[src/rtl/fetch_unit.sv]
// Instruction fetch stage: owns the PC, keeps at most one instruction-memory
// request in flight and hands each fetched word with its PC to decode.
module fetch_unit #(
  parameter int                    ADDR_WIDTH  = 32,
  parameter int                    INSTR_WIDTH = 32,
  parameter logic [ADDR_WIDTH-1:0] RESET_PC    = '0
) (
  input  logic                   clk,
  input  logic                   reset,
  input  logic                   branchTaken,
  input  logic [ADDR_WIDTH-1:0]  branchTarget,
  output logic                   imemReqValid,
  input  logic                   imemReqReady,
  output logic [ADDR_WIDTH-1:0]  imemAddr,
  input  logic                   imemRespValid,
  input  logic [INSTR_WIDTH-1:0] imemRespData,
  output logic                   instrValid,
  output logic [INSTR_WIDTH-1:0] instrOut,
  output logic [ADDR_WIDTH-1:0]  instrPc,
  input  logic                   instrReady,
  output logic [2:0]             o_dbg_state
);

  // Handshakes: a transfer happens on a rising edge where valid && ready are
  // both high; the source keeps valid and payload stable until that edge.

  typedef enum logic [2:0] {
    S_IDLE = 3'd0,
    S_REQ  = 3'd1,
    S_WAIT = 3'd2,
    S_HOLD = 3'd3,
    S_DROP = 3'd4
  } state_t;

  state_t                 r_state;
  state_t                 w_next_state;
  logic [ADDR_WIDTH-1:0]  r_pc;
  logic [ADDR_WIDTH-1:0]  r_req_pc;
  logic                   r_instr_valid;
  logic [INSTR_WIDTH-1:0] r_instr;
  logic [ADDR_WIDTH-1:0]  r_instr_pc;

  logic [ADDR_WIDTH-1:0]  w_target;
  logic                   w_redirect;
  logic                   w_req_fire;
  logic                   w_capture;
  logic                   w_release;
  logic [1:0]             w_unused_tgt_lo;

  assign w_target        = {branchTarget[ADDR_WIDTH-1:2], 2'b00};
  assign w_unused_tgt_lo = branchTarget[1:0];
  // IDLE lasts a single cycle after reset; a redirect there has nothing to steer.
  assign w_redirect      = branchTaken && (r_state != S_IDLE);
  assign w_req_fire      = imemReqValid && imemReqReady;
  assign w_capture       = (r_state == S_WAIT) && !branchTaken && imemRespValid;
  assign w_release       = (r_state == S_HOLD) && (branchTaken || instrReady);

  always_ff @(posedge clk) begin
    if (reset) begin
      r_state <= S_IDLE;
    end else begin
      r_state <= w_next_state;
    end
  end

  always_comb begin
    w_next_state = r_state;
    case (r_state)
      S_IDLE: w_next_state = S_REQ;
      S_REQ: begin
        if (!branchTaken && imemReqReady) w_next_state = S_WAIT;
      end
      S_WAIT: begin
        if (branchTaken) w_next_state = imemRespValid ? S_REQ : S_DROP;
        else if (imemRespValid) w_next_state = S_HOLD;
      end
      S_HOLD: begin
        if (branchTaken || instrReady) w_next_state = S_REQ;
      end
      S_DROP: begin
        // The response belongs to the abandoned path; it only ends the wait.
        if (imemRespValid) w_next_state = S_REQ;
      end
      default: w_next_state = S_IDLE;
    endcase
  end

  always_comb begin
    imemReqValid = (r_state == S_REQ) && !branchTaken;
    imemAddr     = r_pc;
    o_dbg_state  = r_state;
  end

  always_ff @(posedge clk) begin
    if (reset) begin
      r_pc          <= RESET_PC;
      r_req_pc      <= '0;
      r_instr_valid <= 1'b0;
      r_instr       <= '0;
      r_instr_pc    <= '0;
    end else begin
      if (w_redirect) begin
        r_pc <= w_target;
      end else if (w_req_fire) begin
        r_req_pc <= r_pc;
        r_pc     <= r_pc + ADDR_WIDTH'(4);
      end
      if (w_capture) begin
        r_instr       <= imemRespData;
        r_instr_pc    <= r_req_pc;
        r_instr_valid <= 1'b1;
      end else if (w_release) begin
        r_instr_valid <= 1'b0;
      end
    end
  end

  assign instrValid = r_instr_valid;
  assign instrOut   = r_instr;
  assign instrPc    = r_instr_pc;

endmodule

[config.mk]
export PLATFORM = ihp-sg13g2
export DESIGN_NAME = fetch_unit
export DESIGN_NICKNAME = d
export VERILOG_FILES = /design/src/rtl/fetch_unit.sv
export SDC_FILE = /design/constraint.sdc
export NUM_CORES = 1
export LEC_CHECK = 0
export ABC_AREA = 0
export ABC_CLOCK_PERIOD_IN_PS = 2500
export BUFFER_PORTS_ARGS = -buffer_cell sg13g2_buf_2
export CORE_MARGIN = 30
export CORE_UTILIZATION = 30
export CTS_CLUSTER_DIAMETER = 150
export DETAILED_ROUTE_END_ITERATION = 7
export PLACE_DENSITY = 0.61
export SYNTH_ARGS = -nofsm -noshare
export SYNTH_HDL_FRONTEND = slang
export SYNTH_SLANG_ARGS = --single-unit
[constraint.sdc]
create_clock -name clk -period 2.5 [get_ports clk]
set_input_delay 0.125 -clock clk [delete_from_list [all_inputs] [get_ports clk]]
set_output_delay 0.125 -clock clk [all_outputs]
set_load 0.01 [all_outputs]
# Yosys cells after proc, flatten, opt, wreduce, memory -nomap -nowiden
# Index checks and enable logic that the tools add are counted.
dict set report totals {
  ff_bits 132
  input_bits 70
}
dict set report op_classes {
  add_sub_neg 1
  eq_ne 8
  n_mux 11
  bitwise 1
  n_reduce_logical 16
}
# operator count
set ops {}
lappend ops {{32-bit two-way mux} 2}
lappend ops {{32-bit by 3-bit adder with 32-bit output, second input constant} 1}
lappend ops {{3-bit two-way mux} 6}
lappend ops {{3-bit case mux with 5 select lines} 1}
lappend ops {{1-bit logical AND} 7}
lappend ops {{3-bit by 2-bit equality test with 1-bit output, second input constant} 2}
lappend ops {{2-bit != test, second input constant} 2}
lappend ops {{4-bit AND reduction} 1}
lappend ops {{2-bit nonzero test} 2}
lappend ops {{3-bit by 1-bit equality test with 1-bit output, second input constant} 1}
lappend ops {{3-bit equality test, second input constant} 1}
lappend ops {{3-bit zero test} 1}
lappend ops {{3-bit != test, second input constant} 1}
lappend ops {{3-bit nonzero test} 1}
lappend ops {{1-bit two-way mux} 2}
lappend ops {{2-bit by 1-bit != test with 1-bit output, second input constant} 1}
lappend ops {{2-bit AND reduction} 1}
lappend ops {{2-bit OR reduction} 1}
lappend ops {{1-bit zero test} 1}
lappend ops {{1-bit logical OR} 1}
lappend ops {{1-bit NOT} 1}

# Depth between registers and ports, before layout
# Gate-level depths: netlist of run 1.
dict set report logic_depth {
  word_depth 5
  mapped_depth 9
}

# Least setup slack after synthesis of run 1
# Ideal clock, no wire load.
dict set report synth_path {
  path_kind {register -> register}
  start {register r_pc[8] (netlist: imemAddr[8])}
  end {register r_pc[31] (netlist: imemAddr[31])}
  arrival_time_ps 1181
  setup_slack_ps 1198
  path_stages_with_launch 7
  path_buffers 1
  period_less_slack_ps 1302
  path_cell_list {dfrbpq_1 > buf_16 > nand4_1 > nor4_2 > and4_1 > and4_1 > nor3_2}
}
dict set report synth_between {
  elab_chain_cells 3
}
# item line_no
set synth_rtl {}
lappend synth_rtl {{start: declaration} 37} ;# logic [ADDR_WIDTH-1:0] r_pc;
lappend synth_rtl {{start signal: assignment} 103} ;# r_pc <= w_target;
lappend synth_rtl {{start signal: assignment} 106} ;# r_pc <= r_pc + ADDR_WIDTH'(4);
lappend synth_rtl {{32-bit by 3-bit adder with 32-bit output} 106}
lappend synth_rtl {{32-bit two-way mux} 104} ;# end else if (w_req_fire) begin
lappend synth_rtl {{32-bit two-way mux} 102} ;# if (w_redirect) begin
# No other way between the ends. The select of a mux whose other input is x is not followed.
# A chain may end at the register's enable or synchronous reset.

# Worst setup path in the final report of run 1
dict set report layout_path {
  start {register r_state[1] (netlist: o_dbg_state[1])}
  end {register r_instr[6] (netlist: instrOut[6])}
}
dict set report layout_between {
  elab_chain_cells 3
}
# item line_no
set layout_rtl {}
lappend layout_rtl {{start: declaration} 35} ;# state_t r_state;
lappend layout_rtl {{start signal: assignment} 62} ;# r_state <= w_next_state;
lappend layout_rtl {{3-bit by 2-bit equality test with 1-bit output} 55} ;# assign w_capture = (r_state == S_WAIT) && !branchTaken && imemRespValid;
lappend layout_rtl {{1-bit logical AND (2 in series)} 55}
lappend layout_rtl {{end signal: assignment} 109} ;# r_instr <= imemRespData;
lappend layout_rtl {{end: declaration} 40} ;# logic [INSTR_WIDTH-1:0] r_instr;
# No other way between the ends.

==> metrics.txt, run 1 <==
final std cells w/o fill between 1000 and 1500; flops & latches, synth 126; sequential area share after synthesis 0.538; Bufs on Longest Clock Path 3; Mapped Cells slightly above 700; YS warnings 1; failing checks max-fanout violations; share of cells above drive strength 1 0.202; Routed WL slightly above 30 mm; Metal2 usage 0.157; Layout area overhead 41.0%; worst r2r src o_dbg_state[1]; die area between 0.06 and 0.07 mm²; predominant post-synthesis flop cell dfrbpq_1; P_leak about 1400 nW; Startpoint Class register; io pins roughly 170; DP HPWL approximately 24 mm; kind of critical path register to register; Layout Skew around 0.0058 ns; CTS H-Tree Depth 5; inserted tap cell count 0; most frequent cells in the layout nand2_1, buf_2, dfrbpq_1, tiehi, a21oi_1; Worst setup startpoint o_dbg_state[1]; Hold Crit Start branchTarget[24]; DR vias ~6000; Hold WC Path Type input port to register; later-pin clock latency in the skew report between 0.3 and 0.4 ns; setup TNS 0 ns; RePlAce Congestion 0.537; Vias/cell about 5.3; Global Route Usage Sum 0.0621; most common cell after layout, fill and taps aside nand2_1; CP Data Arrival Time ~2 ns; clk sinks around 130; total grt overflow 0; Crit Path Max Fanout 8; Metal4 usage 0.000792; crit end category register; Final min period 1.75 ns; Global Route Metal3 Usage 0.0968; drt drc 0; endpoints failing hold 0; CTS resizes 0; GRT busiest layer Metal2; pins over their fanout limit 1; Antenna Nets Post-Route 0; CTS clock-pin slew for the worst setup and hold paths 0.03 ns; port bufs around 160; Core Rows roughly 50; Initial DRT Pass Iterations 4; Cell Area, Synth between 0.01 and 0.015 mm²; status complete, but fails checks; fillers 2400; post-placement cell count 1014; MaxCap Viol Count 0; Avg Cell Area, Syn ~16 µm²; Starting Density 0.305; initial DRC count roughly 310; Synth cell types 34; fin crit share 0.699; worst path required time between 2 and 3 ns; final net count around 1200; CTS Root Cell buf_8; die width roughly 260 µm; Slew @ Worst Pin 0.626 ns; CTS tree done; largest net degree at the start of global routing 17; first-pass GRT wire length between 40 and 50 mm; Antenna Cells 0; Routed wire per std cell between 20 and 30 µm; die height 256 µm; Achievable Freq roughly 0.57 GHz; initial antenna violation count 0; Slew Limit Fails 0; RSZ-0062 raised after global routing no; Peak VDD IR approximately 7300 µV; core area 0.0376 mm²; vias in the first global route 6351; PD cells 370 mW/mm²; worst rel slew slack 0.750; final setup fails 0; CTS Buf Count 49
timing repair:
item | in CTS | in global routing
endpoints found under the setup margin | 0 | 0
setup buffers | 0 | 0
endpoints found under the hold margin | 53 | 2
hold buffers | 53 | 2
cell usage after synthesis (all sizes together), types with 11 or more instances:
cell | number | area, µm²
a21oi | 120 | 1090
o21ai | 15 | 136
nor3 | 14 | 142
nand3 | 26 | 236
nand4 | 16 | 174
nor4 | 13 | 163
buf | 68 | 691
dfrbpq | 126 | 6170
nor2 | 14 | 105
nand2 | 211 | 1530
and2 | 11 | 99.8
critical path: stages, from the launching register on:
cell and delay (ns):
dfrbpq_1 0.25, buf_1 0.18, nor2b_1 0.15, nor2b_1 0.18
and2_1 0.28, buf_1 0.24, buf_1 0.16, nand2_1 0.08
a21oi_1 0.08
routing by layer:
layer	vias up	share of wire	wire length, µm
Metal1	3214	-	-
Metal2	2656	0.55	16800
Metal3	94	0.43	13100
Metal4	0	0.022	673
Metal5	-	0	0
per-stage QoR:
stage / hold slack [ns] / setup WS (ns) / instance area, µm² / utilization / power (mW)
2_1_floorplan: 0.186 / 1.20 / 12400 / - / 3.13
3_3_place_gp: 0.270 / 0.768 / 13800 / 0.366 / 3.28
3_5_place_dp: 0.272 / 0.714 / 13800 / 0.366 / 3.29
4_1_cts: 0.00158 / 0.712 / 16100 / 0.430 / 6.03
5_1_grt: 0.000121 / 0.577 / 16200 / 0.430 / 6.19
6_report: 0.0142 / 0.751 / 16200 / 0.430 / 5.99
power breakdown:
group / internal (mW) / switching, mW / total (mW)
clock network: 1.90 / 0.769 / 2.67
logic: 0.189 / 0.247 / 0.436
registers: 2.83 / 0.0578 / 2.89
cell families (layout without fill, tap and decap cells):
logic type      after synthesis  in the layout  share of synthesized area
simple gates                340            340                      0.248
compound gates              160            160                      0.134
flops                       126            126                      0.538
buf+inv                      78            354                     0.0650
xor+xnor                      7              7                    0.00886
mux                           3              3                    0.00475
other cells                   2            130                    0.00127
sequential cells by signal (all words and copies together), names as in the netlist:
name	cells
imemAddr	30
instrOut	32
instrPc	30
instrValid	1
o_dbg_state	3
r_req_pc	30
final cells by class:
type | count | area [µm²] | area share
clock buffers | 49 | 1500 | 0.0930
tie cells | 130 | 943 | 0.0583
inverters | 10 | 54.4 | 0.00337
flip-flops and latches | 126 | 6170 | 0.382
multi-input cells | 510 | 4540 | 0.281
clock inverters | 2 | 10.9 | 0.000673
repair buffers | 293 | 2950 | 0.182
path summary, 6_finish.rpt:
| kind | slack [ns] | cells past startpoint | endpoint |
|---|---|---|---|
| setup / recovery | 0.75 | 8 | instrOut[6] |
| hold / removal | 0.01 | 4 | imemAddr[24] |
| setup reg to reg | 0.75 | 8 | instrOut[6] |
| hold reg to reg | 0.29 | 2 | instrPc[31] |
Power figures use the tool's default switching activity.
==> run 2: changes to the inputs <==
ABC_CLOCK_PERIOD_IN_PS = 1800   (was 2500)
clock period = 1.8 ns   (was 2.5 ns; I/O delays follow)
==> metrics.txt, run 2 (synthesis gave the netlist of run 1 again) <==
initial antenna violation count 0 (unchanged); max reg flops 32 (unchanged); Layout area overhead 42.8%; Crit Path Max Fanout 8 (unchanged); Reg power frac 0.481 (about the same); CTS clock-pin slew for the worst setup and hold paths 0.03 ns (about the same); CTS resizes 0 (unchanged); Global Route Metal3 Usage 0.0958 (-0.000937); Metal4 usage 0.000198 (-0.000594); Routed wire per std cell 27.4 µm (+0.16%); Global Route Usage Sum 0.0631 (+0.00101); Hold Path Depth 4 (unchanged); Post-CTS Hold Buffers 63 (+19%); Slew Limit Fails 0 (unchanged); R2R Setup Slk 0.24 ns (-0.51 ns); Antenna Cells 0 (unchanged); later-pin clock latency in the skew report 0.37 ns (about the same); inserted tap cell count 0 (unchanged); Routed WL 31.1 mm (+1.6%); vias in the first global route 6377 (+0.41%); endpoints failing hold 0 (unchanged); Startpoint Class register; Hold Crit Start branchTarget[20]; drt drc 0 (unchanged); Worst Reg2Reg Path Length in Cells 8 (unchanged); total grt overflow 0 (unchanged); first-pass GRT wire length 46.5 mm (+1.7%); pins over their fanout limit 1 (unchanged); Antenna Nets Post-Route 0 (unchanged); initial DRC count 335 (+9.1%); Achievable Freq 0.641 GHz (+12%); NetSw 1.49 mW (+39%); Critical Path Most Common Cell buf_1; DR vias 6086 (+2.0%); P_leak 1410 nW (-0.35%); worst rel slew slack 0.839 (+0.0882); die width 256 µm (unchanged); setup TNS 0 ns (unchanged); kind of critical path register to register; CTS Root Cell buf_8; total setup buffers inserted after CTS 0 (unchanged); final std cells w/o fill 1136 (+1.4%); Storage cell area 0.00617 mm² (unchanged); max incr delay on CP 0.28 ns (about the same); crit end category register; Layout Skew 0.00772 ns (+0.00196 ns); core area 0.0376 mm² (unchanged); Vias/cell 5.36 (+0.61%); Slew @ Worst Pin 0.405 ns (-0.221 ns); Metal2 usage 0.164 (+0.00634); CP Data Arrival Time 1.80 ns (-0.18 ns); Comb pwr share 0.075 (+0.002); Bufs on Longest Clock Path 3 (unchanged); most common cell after layout, fill and taps aside nand2_1; RSZ-0062 raised after global routing no; Pint 6.84 mW (+39%); MaxCap Viol Count 0 (unchanged); RePlAce Congestion 0.536 (-0.19%); Reg-to-Reg End imemAddr[16]; share of cells above drive strength 1 0.202 (+0.000679); Core Rows 51 (unchanged); status complete, but fails checks; Initial DRT Pass Iterations 4 (unchanged); worst path required time 2.04 ns (-0.69 ns); failing checks max-fanout violations; Worst setup startpoint o_dbg_state[1]; clk sinks 126 (unchanged); final net count 1206 (+1.3%); DP HPWL 24.3 mm (+1.9%); Hold WC Path Type input port to register; post-placement cell count 1022 (+0.79%); fin crit share 0.867 (+0.167); PD cells 509 mW/mm² (+37%); worst path cell trace buf_1 -> nor3_1 -> nor2b_1 -> buf_1 -> buf_1 -> nand2_1 -> a21oi_1 -> a21o_1; area of the multi-input gates 0.00454 mm² (unchanged); CTS Buf Count 49 (unchanged); largest net degree at the start of global routing 17 (unchanged); CTS tree done; GRT busiest layer Metal2; Endpoint, Worst Hold imemAddr[20]; Final Util 0.436 (+0.00546); most frequent cells in the layout nand2_1, buf_2, dfrbpq_1, tiehi, a21oi_1; worst-path cell with the longest stage delay nor2b_1; Peak VDD IR 7450 µV (+1.6%); Net Sw Frac 0.179 (-0.000295); port bufs 164 (unchanged); Starting Density 0.305 (unchanged); die height 256 µm (unchanged); Final min period 1.56 ns (-0.189 ns); clock power share 0.444 (about the same); CTS H-Tree Depth 5 (unchanged); fillers 2364 (-1.5%); worst r2r src o_dbg_state[1]; die area 0.0653 mm² (unchanged); final setup fails 0 (unchanged); io pins 171 (unchanged)
run 2: cell types whose count changed in the layout (fill, tap and decap cells not counted):
cell,previous run,this run
buf_1,66,70
buf_2,170,174
buf_4,2,1
buf_8,33,34
dlygate4sd3_1,55,63
run 2: final cells by class:
cell class | instances | share of cell area
clock inverters | 2 | 0.000665
repair buffers | 309 | 0.193
flip-flops and latches | 126 | 0.377
inverters | 10 | 0.00332
clock buffers | 49 | 0.0918
multi-input cells | 510 | 0.277
tie cells | 130 | 0.0576
run 2: metrics by stage:
stage / hold WS (ns) / worst slack (ns) / total power [mW] / instance area [µm²]
floorplan: 0.151 / 0.498 / 4.35 / 12400
global placement: 0.232 / 0.293 / 4.57 / 13800
detailed placement: 0.235 / 0.262 / 4.57 / 13800
CTS: 0.0117 / 0.246 / 8.39 / 16400
global route: 0.00855 / 0.0713 / 8.61 / 16400
finish: 0.0181 / 0.240 / 8.33 / 16400
run 2: worst max-delay path by stage:
stage | to | slack (ns) | depth (start not counted)
floorplan | imemAddr[31] | 0.50 | 6
global placement | imemAddr[20] | 0.29 | 6
detailed placement | imemAddr[20] | 0.26 | 6
CTS | imemAddr[20] | 0.25 | 6
global route | imemAddr[20] | 0.07 | 6
finish | imemAddr[16] | 0.24 | 8
run 2: critical path, delay by kind of cell, from the launching register on:
kind	cells	cell delay, ns
compound gates	2	0.17
simple gates	3	0.44
flops	1	0.25
buf+inv	3	0.57
run 2: power by group through the flow:
| stage | sequential [mW] | combinational [mW] | clock [mW] |
|---|---|---|---|
| detailed placement | 4.04 | 0.537 | 0 |
| global placement | 4.03 | 0.535 | 0 |
| CTS | 4.01 | 0.628 | 3.76 |
| global route | 4.02 | 0.702 | 3.89 |
| finish | 4.01 | 0.627 | 3.70 |
| floorplan | 4.02 | 0.335 | 0 |
run 2: metal layers:
metal / wire length (µm) / share of wire / up-vias
Metal4: 738 / 0.024 / 2
Metal5: 3 / 0.000097 / -
Metal3: 13200 / 0.42 / 112
Metal2: 17200 / 0.55 / 2734
Metal1: - / - / 3238
